<file path="config.mk">
export PLATFORM = ihp-sg13g2
export DESIGN_NAME = pixel_generator
export DESIGN_NICKNAME = d
export VERILOG_FILES = /design/src/rtl/pixel_generator.sv
export SDC_FILE = /design/constraint.sdc
export NUM_CORES = 1
export LEC_CHECK = 0
export BUFFER_PORTS_ARGS = -buffer_cell sg13g2_buf_2
export CAP_MARGIN = 25
export CORE_MARGIN = 20
export CORE_UTILIZATION = 60
export CTS_CLUSTER_SIZE = 8
export DETAILED_ROUTE_END_ITERATION = 7
export PLACE_DENSITY = 0.86
export RECOVER_POWER = 50
export SETUP_SLACK_MARGIN = 0.5
export SYNTH_ARGS = -nofsm -noshare
export SYNTH_HDL_FRONTEND = slang
export SYNTH_SLANG_ARGS = --single-unit
</file>
<file path="constraint.sdc">
create_clock -name out_stream_aclk -period 3.1 [get_ports out_stream_aclk]
set_input_delay 0.155 -clock out_stream_aclk [delete_from_list [all_inputs] [get_ports out_stream_aclk]]
set_output_delay 0.155 -clock out_stream_aclk [all_outputs]
set_load 0.05 [all_outputs]
</file>
<file path="src/rtl/pixel_generator.sv">
// Raster-order AXI4-Stream pixel source with a small AXI4-Lite register file.
// Pixel = {8'h00, x[7:0], y[7:0], reg0[7:0]}; one beat per accepted handshake.
module pixel_generator #(
    parameter int unsigned X_SIZE        = 640,
    parameter int unsigned Y_SIZE        = 480,
    parameter int unsigned REG_FILE_SIZE = 8
) (
    input  logic        out_stream_aclk,
    input  logic        s_axi_lite_aclk,
    input  logic        axi_resetn,
    input  logic        periph_resetn,

    output logic [31:0] out_stream_tdata,
    output logic [3:0]  out_stream_tkeep,
    output logic        out_stream_tlast,
    input  logic        out_stream_tready,
    output logic        out_stream_tvalid,
    output logic        out_stream_tuser,

    input  logic [7:0]  s_axi_lite_awaddr,
    input  logic        s_axi_lite_awvalid,
    output logic        s_axi_lite_awready,
    input  logic [31:0] s_axi_lite_wdata,
    input  logic        s_axi_lite_wvalid,
    output logic        s_axi_lite_wready,
    output logic [1:0]  s_axi_lite_bresp,
    output logic        s_axi_lite_bvalid,
    input  logic        s_axi_lite_bready,
    input  logic [7:0]  s_axi_lite_araddr,
    input  logic        s_axi_lite_arvalid,
    output logic        s_axi_lite_arready,
    output logic [31:0] s_axi_lite_rdata,
    output logic [1:0]  s_axi_lite_rresp,
    output logic        s_axi_lite_rvalid,
    input  logic        s_axi_lite_rready
);

    localparam int unsigned XW = $clog2(X_SIZE);
    localparam int unsigned YW = $clog2(Y_SIZE);
    localparam int unsigned IW = $clog2(REG_FILE_SIZE);

    wire clk = out_stream_aclk;

    logic [XW-1:0] x;
    logic [YW-1:0] y;
    logic          tvalid_q;
    logic [31:0]   regs [REG_FILE_SIZE];

    logic          x_last;
    logic          y_last;
    logic [IW-1:0] widx;
    logic [IW-1:0] ridx;
    logic          wr_fire;
    logic          rd_fire;

    // Indices above the register count alias naturally by dropping upper address bits.
    assign widx    = s_axi_lite_awaddr[2 +: IW];
    assign ridx    = s_axi_lite_araddr[2 +: IW];
    assign x_last  = (x == XW'(X_SIZE - 1));
    assign y_last  = (y == YW'(Y_SIZE - 1));
    assign wr_fire = s_axi_lite_awvalid && s_axi_lite_awready && s_axi_lite_wvalid && s_axi_lite_wready;
    assign rd_fire = s_axi_lite_arvalid && s_axi_lite_arready;

    // Stream beat derived straight from the counters: zero-latency source, gated to 0 in reset.
    assign out_stream_tvalid = tvalid_q;
    assign out_stream_tkeep  = 4'hF;
    assign out_stream_tdata  = tvalid_q ? {8'h00, 8'(x), 8'(y), regs[0][7:0]} : 32'h0;
    assign out_stream_tuser  = tvalid_q && (x == '0) && (y == '0);
    assign out_stream_tlast  = tvalid_q && x_last && y_last;

    assign s_axi_lite_bresp = 2'b00;
    assign s_axi_lite_rresp = 2'b00;

    // Raster counters advance on each accepted beat; frame wraps after the last pixel.
    always_ff @(posedge clk) begin
        if (!periph_resetn) begin
            x        <= '0;
            y        <= '0;
            tvalid_q <= 1'b0;
        end else begin
            tvalid_q <= 1'b1;
            if (tvalid_q && out_stream_tready) begin
                if (x_last) begin
                    x <= '0;
                    y <= y_last ? '0 : y + YW'(1);
                end else begin
                    x <= x + XW'(1);
                end
            end
        end
    end

    // Write channel: address and data are accepted together, then a single OKAY response.
    always_ff @(posedge clk) begin
        if (!axi_resetn) begin
            s_axi_lite_awready <= 1'b0;
            s_axi_lite_wready  <= 1'b0;
            s_axi_lite_bvalid  <= 1'b0;
            for (int i = 0; i < int'(REG_FILE_SIZE); i++) regs[i] <= '0;
        end else begin
            s_axi_lite_awready <= 1'b0;
            s_axi_lite_wready  <= 1'b0;
            if (s_axi_lite_bvalid && s_axi_lite_bready) s_axi_lite_bvalid <= 1'b0;
            if (wr_fire) begin
                regs[widx]        <= s_axi_lite_wdata;
                s_axi_lite_bvalid <= 1'b1;
            end else if (s_axi_lite_awvalid && s_axi_lite_wvalid && !s_axi_lite_bvalid
                         && !s_axi_lite_awready) begin
                s_axi_lite_awready <= 1'b1;
                s_axi_lite_wready  <= 1'b1;
            end
        end
    end

    // Read channel: one-cycle arready pulse, data registered and held until rready.
    always_ff @(posedge clk) begin
        if (!axi_resetn) begin
            s_axi_lite_arready <= 1'b0;
            s_axi_lite_rvalid  <= 1'b0;
            s_axi_lite_rdata   <= '0;
        end else begin
            s_axi_lite_arready <= 1'b0;
            if (s_axi_lite_rvalid && s_axi_lite_rready) s_axi_lite_rvalid <= 1'b0;
            if (rd_fire) begin
                s_axi_lite_rdata  <= regs[ridx];
                s_axi_lite_rvalid <= 1'b1;
            end else if (s_axi_lite_arvalid && !s_axi_lite_rvalid && !s_axi_lite_arready) begin
                s_axi_lite_arready <= 1'b1;
            end
        end
    end

    // Second clock pin shares the stream clock net; ignored address bits are intentionally dropped.
    logic unused_bits;
    assign unused_bits = &{1'b0, s_axi_lite_aclk,
                           s_axi_lite_awaddr[7:2+IW], s_axi_lite_awaddr[1:0],
                           s_axi_lite_araddr[7:2+IW], s_axi_lite_araddr[1:0]};

endmodule

</file>
# Yosys cells after proc, flatten, opt, wreduce, memory -nomap -nowiden
# Memory sizes are Yosys's and may differ from the RTL's. A register that Yosys moved wholly into a read port is not among the register bits.
# Cells that the tools add are included.
# word_totals
mem_count	1
ff_bits	24
ram_bits	256
elab_cells	59
# mem_list
memory	depth	word_bits	rd	rd_ports_with_merged_regs	write_ports	line_no	rtl
regs	8	32	2	1	8	47	logic [31:0] regs [REG_FILE_SIZE];
# classes
reduce_logical	29
add_sub_neg	2
eq_ne	2
n_mux	17
bitwise_logic	1
# ops
operator	n
two-way mux 32 bit	1
OR reduction 32 bit	1
two-way mux 24 bit	1
logical AND 1 bit	16
two-way mux 1 bit	12
adder 10 x 1 -> 10 bit, second input constant	1
equality test 10 bit, second input constant	1
zero test 10 bit	1
two-way mux 10 bit	1
adder 9 x 1 -> 9 bit, second input constant	1
equality test 9 bit, second input constant	1
zero test 9 bit	1
two-way mux 9 bit	1
zero test 1 bit	5
nonzero test 2 bit	2
OR reduction 2 bit	2
two-way mux 3 bit	1
AND reduction 2 bit	1
inverter 1 bit	1

# Logic depth before layout (Yosys ltp)
# Gate-level depths: netlist of run 1.
# logic_depth
word_depth	8
ltp_mapped	7
depth_no_buf	4

# Worst setup path before layout of run 1
# Ideal clock, no wire load.
# synth_path
kind	reg2out
start	reg tvalid_q (netlist: out_stream_tvalid)
end	out out_stream_tlast
t_required_ps	2945
n_path_buf	1
setup_slack_ps	1440
path_stages_with_launch	5
t_arrival_ps	1505
cell_sequence	dfrbpq_1 -> buf_2 -> and2_1 -> nand3_1 -> nor4_1
# synth_between
elab_chain_len	2
# synth_lines
element	line_no	rtl
start: declaration	46	logic tvalid_q;
start signal: assignment	79	tvalid_q <= 1'b0;
start signal: assignment	81	tvalid_q <= 1'b1;
logical AND 1 bit (2 in a row)	69	assign out_stream_tlast = tvalid_q && x_last && y_last;
end: declaration	15	output logic out_stream_tlast,
# Every way passes these cells.

==> results of run 1 <==
## synthesized netlist by cell type (3+ instances only)
cell / count
dfrbpq_1: 312
nand2_1: 266
o21ai_1: 264
buf_1: 106
nand3_1: 104
nor2_1: 80
buf_2: 65
mux4_1: 64
and2_1: 58
inv_1: 42
nor3_1: 41
mux2_1: 35
nand4_1: 10
a21oi_1: 9
nor4_1: 9
buf_4: 7
xor2_1: 6
nand2b_1: 5
or3_1: 5
and3_1: 3
nor2b_1: 3
## layer usage
layer | vias up | track usage [%] | part of all wire, % | wire, µm
Metal5 | - | 0 | 0 | 0
Metal4 | 0 | 0.422 | 5.3 | 2760
Metal3 | 432 | 14.2 | 39 | 20100
Metal2 | 5391 | 28.9 | 56 | 29100
Metal1 | 6070 | - | - | -
## placed cells by master, fill, tap and decap left out
| cell type | n |
|---|---|
| dlygate4sd3_1 | 2 |
| mux4_1 | 64 |
| nand4_1 | 10 |
| nand2_1 | 267 |
| and4_1 | 1 |
| or3_2 | 1 |
| and2_1 | 58 |
| inv_1 | 42 |
| nand2b_2 | 1 |
| nor3_1 | 41 |
| tiehi | 316 |
| or2_1 | 1 |
| dfrbpq_1 | 312 |
| buf_2 | 43 |
| xor2_1 | 6 |
| nand2b_1 | 5 |
| a21oi_1 | 9 |
| a21o_1 | 1 |
| nor2_1 | 80 |
| or4_1 | 2 |
| buf_8 | 9 |
| xnor2_1 | 2 |
| nor2b_1 | 3 |
| nor4_1 | 10 |
| nand3b_1 | 1 |
| tielo | 12 |
| o21ai_1 | 264 |
| and3_1 | 3 |
| buf_1 | 235 |
| mux2_1 | 35 |
| buf_4 | 1 |
| buf_16 | 40 |
| or3_1 | 5 |
| nand3_1 | 104 |
## path summary, 6_finish.rpt
path | endpoint | cells past startpoint | slack [ps]
min reg2reg | s_axi_lite_arready$_SDFF_PP0_ | 1 | 260
min | s_axi_lite_wready$_SDFF_PP0_ | 3 | 30
max reg2reg | regs[6][3]$_SDFFCE_PN0P_ | 6 | 1050
max | regs[6][3]$_SDFFCE_PN0P_ | 8 | 1010
## sequential cells by signal (all words and copies together), names as in the netlist
signal / count
s_axi_lite_rvalid: 1
s_axi_lite_bvalid: 1
s_axi_lite_arready: 1
y: 9
regs: 256
out_stream_tvalid: 1
s_axi_lite_wready: 1
s_axi_lite_rdata: 32
x: 10
## final cells by class
class,count,area share [%]
Tie cell,328,7.30
Sequential cell,312,46.9
Timing Repair Buffer,281,6.58
Multi-Input combinational cell,974,32.3
Clock buffer,49,6.22
Inverter,42,0.702
## logic make-up (layout without fill, tap and decap cells)
family / count (synthesis) / after routing / share of synthesized area, %
compound gates: 274 / 274 / 9.03
buf+inv: 222 / 372 / 6.30
mux: 99 / 99 / 11.1
xor+xnor: 8 / 8 / 0.421
other cells: 2 / 328 / 0.0526
simple gates: 593 / 593 / 17.6
flops: 312 / 312 / 55.4
## where the power goes
group / internal [mW] / switching, mW
clock network: 2.08 / 1.14
logic: 0.141 / 0.257
registers: 5.49 / 0.0128
total: 7.71 / 1.41
## repair_timing
item / 4_1_cts / 5_1_grt
hold endpoints to repair: 2 / 0
hold buffers: 2 / 0
setup endpoints to repair: 0 / 0
## worst reg2reg max path: stages (launching register included)
cell      delay [ps]
dfrbpq_1         210
nand4_1          440
nor3_1           570
buf_1            320
buf_1            220
nand2_1           90
o21ai_1           50
## per-stage QoR
stage | instances | util [%]
2_1_floorplan | 1836 | -
3_3_place_gp | 1935 | 67.7
3_5_place_dp | 1935 | 67.7
4_1_cts | 1986 | 72.2
5_1_grt | 1986 | 71.9
6_report | 1986 | 71.9
==> results_dict.tcl, run 1 <==
set metrics [dict create \
    tap_cells 0 \
    ir_worst_vdd_v 0.00634 \
    rows 56 \
    criticalPathCategory "in -> reg" \
    total_power_mw 9.12 \
    cts_resized 0 \
    htreeDepth 3 \
    fillers 1939 \
    synthCells 1510 \
    cpLargestDelayFamily "simple AND/OR/NAND/NOR gates" \
    ys_types 34 \
    clockBufferDepth 3 \
    cpMostUsedCell "buf_1" \
    drt_iter0_markers 747 \
    syn_area_per_cell_um2 18.3 \
    final_antenna_net_count 0 \
    cts.clk_slew.worst_paths_ps 30 \
    max_slew.worst_pin.slew_ps 539 \
    synth_warnings 1 \
    multi_input_comb_area_mm2 0.0105 \
    boundaryPins 138 \
    fp.coreArea_mm2 0.0453 \
    max_slew_margin_pct 78.5 \
    cts.repair_timing.setup_buffer_count 0 \
    hp-start "s_axi_lite_wvalid" \
    die_w_um 254 \
    via_per_inst 5.99 \
    drive_gt1_share_pct 4.78 \
    vias 11900 \
    clk_latency_ps 310 \
    portBuffers 110 \
    period_share_pct 67.3 \
    final_nets 2045 \
    cts_tree "built" \
    arrival_ps 2250 \
    synth_area_leaders "dfrbpq_1, mux4_1, o21ai_1, nand2_1, nand3_1" \
    area_delta_synth_final_pct 18.2 \
    synth_area_mm2 0.0276 \
    layout_min_cycle_time_ps 2090 \
    drv_fanout 0 \
    power_leakage_nw 997 \
    yosysTopAreaCell "dfrbpq_1" \
    yosysTopAreaCellShare_pct 55.4 \
    setup_viol 0 \
    overflow 0 \
    critical-path-max-stage-delay_ps 570 \
    grt_pass1_wl_um 81600 \
    antenna_found_initial 0 \
    fmax_mhz 480 \
    setup_ws_ps 1010 \
    place_ws_ps 877 \
    cp_slowest_cell "nor3_1" \
    status "complete, no violations" \
    dieArea_mm2 0.0647 \
    antenna_cells 0 \
    ys_seq_area_share_pct 55.4 \
    worstSetupStartpointType "primary input" \
    drt_first_pass_iters 4 \
    groute.usage.overall_pct 10.5 \
    design_area_mm2 0.0326 \
    timing.critical_path.buf_inv 4 \
    cts_buffers 48 \
    dieHeight_um 254 \
    rsz0062_at_grt "no" \
    hold_viol 0 \
    cts-root-buf "buf_8" \
    fin_worst_skew_ps 6.00 \
    grt_max_degree 9 \
    whs_ps 28.4 \
    rr_startpoint "s_axi_lite_wready$_SDFF_PP0_" \
    seq_area_mm2 0.0153 \
    maxCapViolCount 0 \
    cts_sinks 312 \
    drc 0 \
    cp_cell_sequence "dlygate4sd3_1 > buf_1 > nand4_1 > nor3_1 > buf_1 > buf_1 > nand2_1 > o21ai_1" \
    start_util_pct 60.9 \
    grt_pass1_vias 11800 \
    cp_max_fo 8 \
    ys.flop_type "dfrbpq_1" \
    wl_um 52000 \
    wl_per_cell_um 26.2 \
    min_path_type "in -> reg" \
    dp_hpwl_um 39000 \
    cp-startpoint "s_axi_lite_awvalid" \
    setup.worst_path.end_class "flop" \
    fin_setup_tns_ps 0 \
    required_ps 3270 \
    place_area_mm2 0.0307 \
    drv_slew 0 \
    synth_seq_cells 312 \
    power_density_mw_per_mm2 280 \
    place.gp.congestion 0.508 \
]
No activity file was read; power rests on OpenSTA's default activity.
==> run 2, diff against run 1 <==
--- a/config.mk
+++ b/config.mk
@@ -5,13 +5,14 @@
 export SDC_FILE = /design/constraint.sdc
 export NUM_CORES = 1
 export LEC_CHECK = 0
+export ABC_AREA = 1
 export BUFFER_PORTS_ARGS = -buffer_cell sg13g2_buf_2
 export CAP_MARGIN = 25
 export CORE_MARGIN = 20
-export CORE_UTILIZATION = 60
+export CORE_UTILIZATION = 54
 export CTS_CLUSTER_SIZE = 8
 export DETAILED_ROUTE_END_ITERATION = 7
-export PLACE_DENSITY = 0.86
+export PLACE_DENSITY = 0.82
 export RECOVER_POWER = 50
 export SETUP_SLACK_MARGIN = 0.5
 export SYNTH_ARGS = -nofsm -noshare
==> constraint.sdc (replaced) <==
create_clock -name out_stream_aclk -period 1.8 [get_ports out_stream_aclk]
set_input_delay 0.09 -clock out_stream_aclk [delete_from_list [all_inputs] [get_ports out_stream_aclk]]
set_output_delay 0.09 -clock out_stream_aclk [all_outputs]
set_load 0.05 [all_outputs]
==> run 2 against run 1 <==
Via count rose by 15%. Non-clock buffer count rose by 111. First-iteration DRC count rose by 38%. Synthesized cell count rose by 16%. Setup slack got worse by 680 ps. Utilization fell by 4.5 points. Sequential share of layout area fell by 1.9 points. Hold slack improved by 13 ps. Die area rose by 9.6%. Synthesized area rose by 0.27%.
==> results_dict.tcl, run 2 <==
set metrics [dict create \
    dieHeight_um 266 \
    hp-start "s_axi_lite_wvalid" \
    required_ps 1970 \
    cts_sinks 312 \
    drv_slew 0 \
    drive_gt1_share_pct 9.43 \
    cts-root-buf "buf_8" \
    cp_max_fo 8 \
    period_share_pct 81.5 \
    tap_cells 0 \
    criticalPathCategory "in -> reg" \
    drc 0 \
    mostFrequentLayoutCells "o21ai_1, tiehi, dfrbpq_1" \
    power_leakage_nw 1240 \
    setup.worst_path.end_class "flop" \
    overflow 0 \
    design_area_mm2 0.0340 \
    cts.clk_slew.worst_paths_ps 30 \
    rsz0062_at_grt "yes" \
    r2r_end "regs[4][22]$_SDFFCE_PN0P_" \
    layout_min_cycle_time_ps 1470 \
    status "complete, no violations" \
    ys_types 27 \
    dp_hpwl_um 43500 \
    arrival_ps 1640 \
    clk_latency_ps 310 \
    final_cells 2365 \
    largest_reg_flops 256 \
    synth_area_leaders "dfrbpq_1, o21ai_1, nand3_1, a21oi_1, nand2_1" \
    power_density_mw_per_mm2 468 \
    portBuffers 110 \
    grt_pass1_wl_um 91500 \
    worstRegToRegCells 9 \
    fin_worst_skew_ps 13.0 \
    setup_viol 0 \
    place_ws_ps 187 \
    dieArea_mm2 0.0709 \
    yosysMostFrequentCell "o21ai_1" \
    final_common_cell "o21ai_1" \
    grt_max_degree 9 \
    cts_tree "built" \
    grt_pass1_vias 13400 \
    syn_area_per_cell_um2 15.8 \
    via_per_inst 5.79 \
    maxCapViolCount 0 \
    setup_ws_ps 333 \
    place.gp.congestion 0.535 \
    ys.flop_type "dfrbpq_1" \
    die_w_um 266 \
    drt_iter0_markers 1029 \
    clockBufferDepth 3 \
    cts_buffers 48 \
    synthCells 1747 \
    max_slew_margin_pct 85.9 \
    wl_per_cell_um 25.2 \
    holdPathEnd "s_axi_lite_bvalid$_SDFFE_PN0P_" \
    fmax_mhz 682 \
    drv_fanout 0 \
    place_area_mm2 0.0308 \
    synth_seq_cells 312 \
    rrSetupSlack_ps 350 \
    top_regs "regs (256), s_axi_lite_rdata (32), x (10)" \
    rows 59 \
    max_slew.worst_pin.slew_ps 354 \
    rr_startpoint "s_axi_lite_wready$_SDFF_PP0_" \
    yosysTopAreaCellShare_pct 55.3 \
    synth_area_mm2 0.0276 \
    fp.coreArea_mm2 0.0504 \
    antenna_found_initial 0 \
    synth_common_cells "o21ai_1, dfrbpq_1, inv_1" \
    ys_seq_area_share_pct 55.3 \
    synth_warnings 1 \
    wl_um 59600 \
    worstSetupStartpointType "primary input" \
    final_antenna_net_count 0 \
    vias 13700 \
    htreeDepth 3 \
    groute.usage.overall_pct 10.8 \
    worstHoldPathCells 4 \
    final_nets 2424 \
    hold_viol 0 \
    yosysTopAreaCell "dfrbpq_1" \
    placedCellCount 2235 \
    top_register "regs" \
    drt_first_pass_iters 6 \
    fin_setup_tns_ps 0 \
    boundaryPins 138 \
    area_delta_synth_final_pct 22.9 \
    antenna_cells 0 \
    min_path_type "in -> reg" \
    ir_worst_vdd_v 0.0179 \
    start_util_pct 54.8 \
]
run 2: layout make-up:
class | instances | area [µm²]
Clock buffer | 49 | 2030
Fill cell | 2394 | 16500
Inverter | 208 | 1170
Multi-Input combinational cell | 1076 | 9480
Sequential cell | 312 | 15300
Tie cell | 328 | 2380
Timing Repair Buffer | 392 | 3620
run 2: power breakdown:
part           switching [mW]  internal (mW)
combinational           0.614          0.237
clock                    1.97           3.59
sequential             0.0186           9.46
run 2: routing by layer:
metal / global-route usage [%] / vias to the layer above / routed length, µm
Metal1: - / 6957 / -
Metal5: 0 / - / 39
Metal2: 27.2 / 6181 / 30500
Metal3: 17.0 / 553 / 25600
Metal4: 0.196 / 4 / 3420
run 2: worst max-delay path by stage:
stage                     cells past startpoint                         to  slack (ps)                    startpoint
after floorplan                               9  regs[7][10]$_SDFFCE_PN0P_         560  s_axi_lite_wready$_SDFF_PP0_
after global placement                        8  regs[7][10]$_SDFFCE_PN0P_         290  s_axi_lite_wready$_SDFF_PP0_
after detailed placement                      8  regs[7][31]$_SDFFCE_PN0P_         190  s_axi_lite_wready$_SDFF_PP0_
after CTS                                     6        out_stream_tdata[2]         500     out_stream_tvalid$_DFF_P_
after global routing                          8  regs[0][15]$_SDFFCE_PN0P_         240  s_axi_lite_wready$_SDFF_PP0_
final                                        11  regs[4][22]$_SDFFCE_PN0P_         330            s_axi_lite_awvalid
run 2: repair_timing:
action                                 CTS  global route
setup buffers                           28            14
resized for setup                       38            61
hold buffers                            39             0
pin swaps                                7            10
setup endpoints to repair              250           218
endpoints found under the hold margin  101             0
run 2: worst max-delay path, cell delays in order:
cell           delay [ps]
dlygate4sd3_1         350
buf_2                  70
nand2_1                60
nor3_1                110
buf_1                 230
nand3_1               160
buf_1                 100
nand2_1                70
buf_4                 160
buf_2                 140
o21ai_1               100
run 2: cell families after synthesis:
kind of cell	synth area share (%)
other	0.0525
AND/OR/NAND/NOR	15.3
flip-flops	55.3
buffers and inverters	10.4
AO/OA/AOI/OAI	19.0
run 2: stage by stage:
step	hold slack, ps	power, mW	util, %
6_report	41.2	15.9	67.4
3_5_place_dp	237	10.3	61.2
2_1_floorplan	122	10.1	-
5_1_grt	23.5	16.2	67.4
4_1_cts	21.6	15.9	67.3
3_3_place_gp	226	10.3	61.2
==> run 3, diff against run 2 <==
--- a/config.mk
+++ b/config.mk
@@ -5,7 +5,7 @@
 export SDC_FILE = /design/constraint.sdc
 export NUM_CORES = 1
 export LEC_CHECK = 0
-export ABC_AREA = 1
+export ABC_AREA = 0
 export BUFFER_PORTS_ARGS = -buffer_cell sg13g2_buf_2
 export CAP_MARGIN = 25
 export CORE_MARGIN = 20
==> constraint.sdc (replaced) <==
create_clock -name out_stream_aclk -period 1.2 [get_ports out_stream_aclk]
set_input_delay 0.06 -clock out_stream_aclk [delete_from_list [all_inputs] [get_ports out_stream_aclk]]
set_output_delay 0.06 -clock out_stream_aclk [all_outputs]
set_load 0.05 [all_outputs]
==> run 3 against run 2 <==
The run now ends with negative setup slack unresolved. Via count up 14%. Non-clock buffer count up 92. Utilization up 15 points. Hold slack improved by 76 ps. First-iteration DRC count increased by 85%. Routed wire length rose by 51%. Sequential share of layout area shrank 8.1 points. Sequential cell count stayed put. Total power is 54% higher. Count of clock-buffer cells in the layout unchanged. Critical endpoint is now regs[1][31]$_SDFFCE_PN0P_. Largest power group unchanged. Highest routed layer unchanged.
==> results_dict.tcl, run 3 (synthesis gave the netlist of run 1 again) <==
set metrics [dict create \
    largest_reg_flops 256 \
    antenna_cells 0 \
    period_share_pct 119 \
    cts-root-buf "buf_8" \
    fp.coreArea_mm2 0.0503 \
    p_sw_mw 4.27 \
    power_leakage_nw 1070 \
    whs_ps 117 \
    cts_buffers 48 \
    timing.critical_path.buf_inv 4 \
    final_cells 2189 \
    final_common_cell "tiehi" \
    rsz0062_at_grt "yes" \
    cp-startpoint "s_axi_lite_wready$_SDFF_PP0_" \
    rr_startpoint "s_axi_lite_wready$_SDFF_PP0_" \
    dr_wl_metal4_um 13700 \
    clk_latency_ps 320 \
    antenna_found_initial 0 \
    cpMostUsedCell "buf_8" \
    vias 15600 \
    hp-start "axi_resetn" \
    overflow 0 \
    switching_share_pct 17.4 \
    critical-path-max-stage-delay_ps 250 \
    setup.worst_path.end_class "flop" \
    drive_gt1_share_pct 30.7 \
    maxCapViolCount 0 \
    p_int_mw 20.3 \
    dieArea_mm2 0.0707 \
    status "complete, but fails checks" \
    setup_ws_ps -230 \
    hold_viol 0 \
    fin_worst_skew_ps 13.6 \
    wl_metal3_um 30800 \
    drt_iter0_markers 1907 \
    setup_viol 251 \
    start_util_pct 54.8 \
    required_ps 1330 \
    drc 0 \
    violations "negative setup slack" \
    place.gp.congestion 0.481 \
    rows 59 \
    cpLargestDelayFamily "buffers and inverters" \
    final_nets 2248 \
    clockBufferDepth 3 \
    fmax_mhz 699 \
    boundaryPins 138 \
    drv_fanout 0 \
    min_path_type "in -> reg" \
    cp_max_fo 6 \
    cts_sinks 312 \
    max_slew.worst_pin.slew_ps 327 \
    power_density_mw_per_mm2 589 \
    cp_slowest_cell "or4_1" \
    placedCellCount 1982 \
    wl_metal2_um 45300 \
    seqPwrFrac_pct 58.1 \
    worstSetupStartpointType "flop" \
    cp_cell_sequence "nand4_1 > buf_4 > or4_1 > buf_8 > buf_8 > buf_8 > o21ai_1" \
    dp_hpwl_um 40300 \
    arrival_ps 1560 \
    total_power_mw 24.5 \
    htreeDepth 3 \
    criticalPathCategory "reg -> reg" \
    place_ws_ps -118 \
    grt_pass1_vias 13800 \
    via_per_inst 7.15 \
    comb_power_share_pct 6.4 \
    ir_worst_vdd_v 0.00709 \
    layout_min_cycle_time_ps 1430 \
    grt_pass1_wl_um 106000 \
    power.clock.fraction_pct 35.5 \
    drv_slew 0 \
    max_slew_margin_pct 87.0 \
    wl_per_cell_um 41.1 \
    tap_cells 0 \
    wl_um 89900 \
    rrSetupSlack_ps -230 \
    mostFrequentLayoutCells "tiehi, dfrbpq_1, o21ai_1" \
    top_regs "regs (256), s_axi_lite_rdata (32), x (10)" \
    cts_tree "built" \
    area_delta_synth_final_pct 50.9 \
    portBuffers 110 \
    topRoutingLayerUsed "Metal5" \
    cts.clk_slew.worst_paths_ps 30 \
    final_antenna_net_count 0 \
    grt_max_degree 9 \
    die_w_um 266 \
    top_register "regs" \
    drt_first_pass_iters 5 \
    groute.usage.overall_pct 13.0 \
    dieHeight_um 266 \
]
==> run 3: changes by cell type in the layout (fill, tap and decap cells not counted), moves of 88 or more <==
| cell | before | now |
|---|---|---|
| buf_8 | 19 | 146 |
| o21ai_1 | 417 | 264 |
| a21oi_1 | 162 | 8 |
| buf_16 | 40 | 139 |
| inv_1 | 198 | 40 |
| buf_1 | 242 | 125 |
| nand2_2 | 40 | 128 |
==> run 3: final timing paths <==
check | end | cells past startpoint
setup reg to reg | regs[1][31]$_SDFFCE_PN0P_ | 7
setup / recovery | regs[1][31]$_SDFFCE_PN0P_ | 7
hold reg to reg | regs[6][20]$_SDFFCE_PN0P_ | 2
hold / removal | regs[0][31]$_SDFFCE_PN0P_ | 4
==> run 3: metrics by stage <==
stage	instance area [µm²]	utilization, %	TNS, ps
global route	41600	82.7	-35350
detailed placement	32300	64.2	-523
CTS	39400	78.3	-130
global placement	32300	64.2	0
floorplan	32400	-	0
finish	41600	82.7	-17740
==> run 3: worst register-to-register path, stage delays in order, from the launching register on <==
cell and delay (ps):
dfrbpq_2 200, nand4_1 140, buf_4 140, or4_1 250, buf_8 140, buf_8 90
buf_8 70, o21ai_1 220
==> run 3: final cells by class <==
cell class / instances / area (µm²)
Tie cell: 328 / 2380
Timing Repair Buffer: 484 / 10100
Multi-Input combinational cell: 974 / 11500
Sequential cell: 312 / 15400
Clock buffer: 49 / 2030
Fill cell: 1326 / 8690
Inverter: 42 / 236
==> run 3: metal layers <==
layer / vias up / track usage, %
Metal1: 6500 / -
Metal2: 7612 / 35.7
Metal3: 1510 / 17.1
Metal4: 21 / 1.20
Metal5: - / 0
==> run 3: power groups by stage <==
stage	Clock (mW)	Combinational, mW	Sequential [mW]
global route	8.95	1.63	14.2
floorplan	0	0.777	14.4
CTS	8.37	1.25	14.2
finish	8.72	1.56	14.2
global placement	0	1.08	14.3
detailed placement	0	1.09	14.3
==> run 3: repair_timing <==
| item | 4_1_cts | 5_1_grt |
|---|---|---|
| hold endpoints to repair | 137 | 0 |
| setup buffers | 57 | 62 |
| hold buffers | 39 | 0 |
| cloned | 0 | 0 |
| pin swaps | 40 | 75 |
| gates resized for setup | 409 | 234 |
| setup endpoints to repair | 371 | 372 |
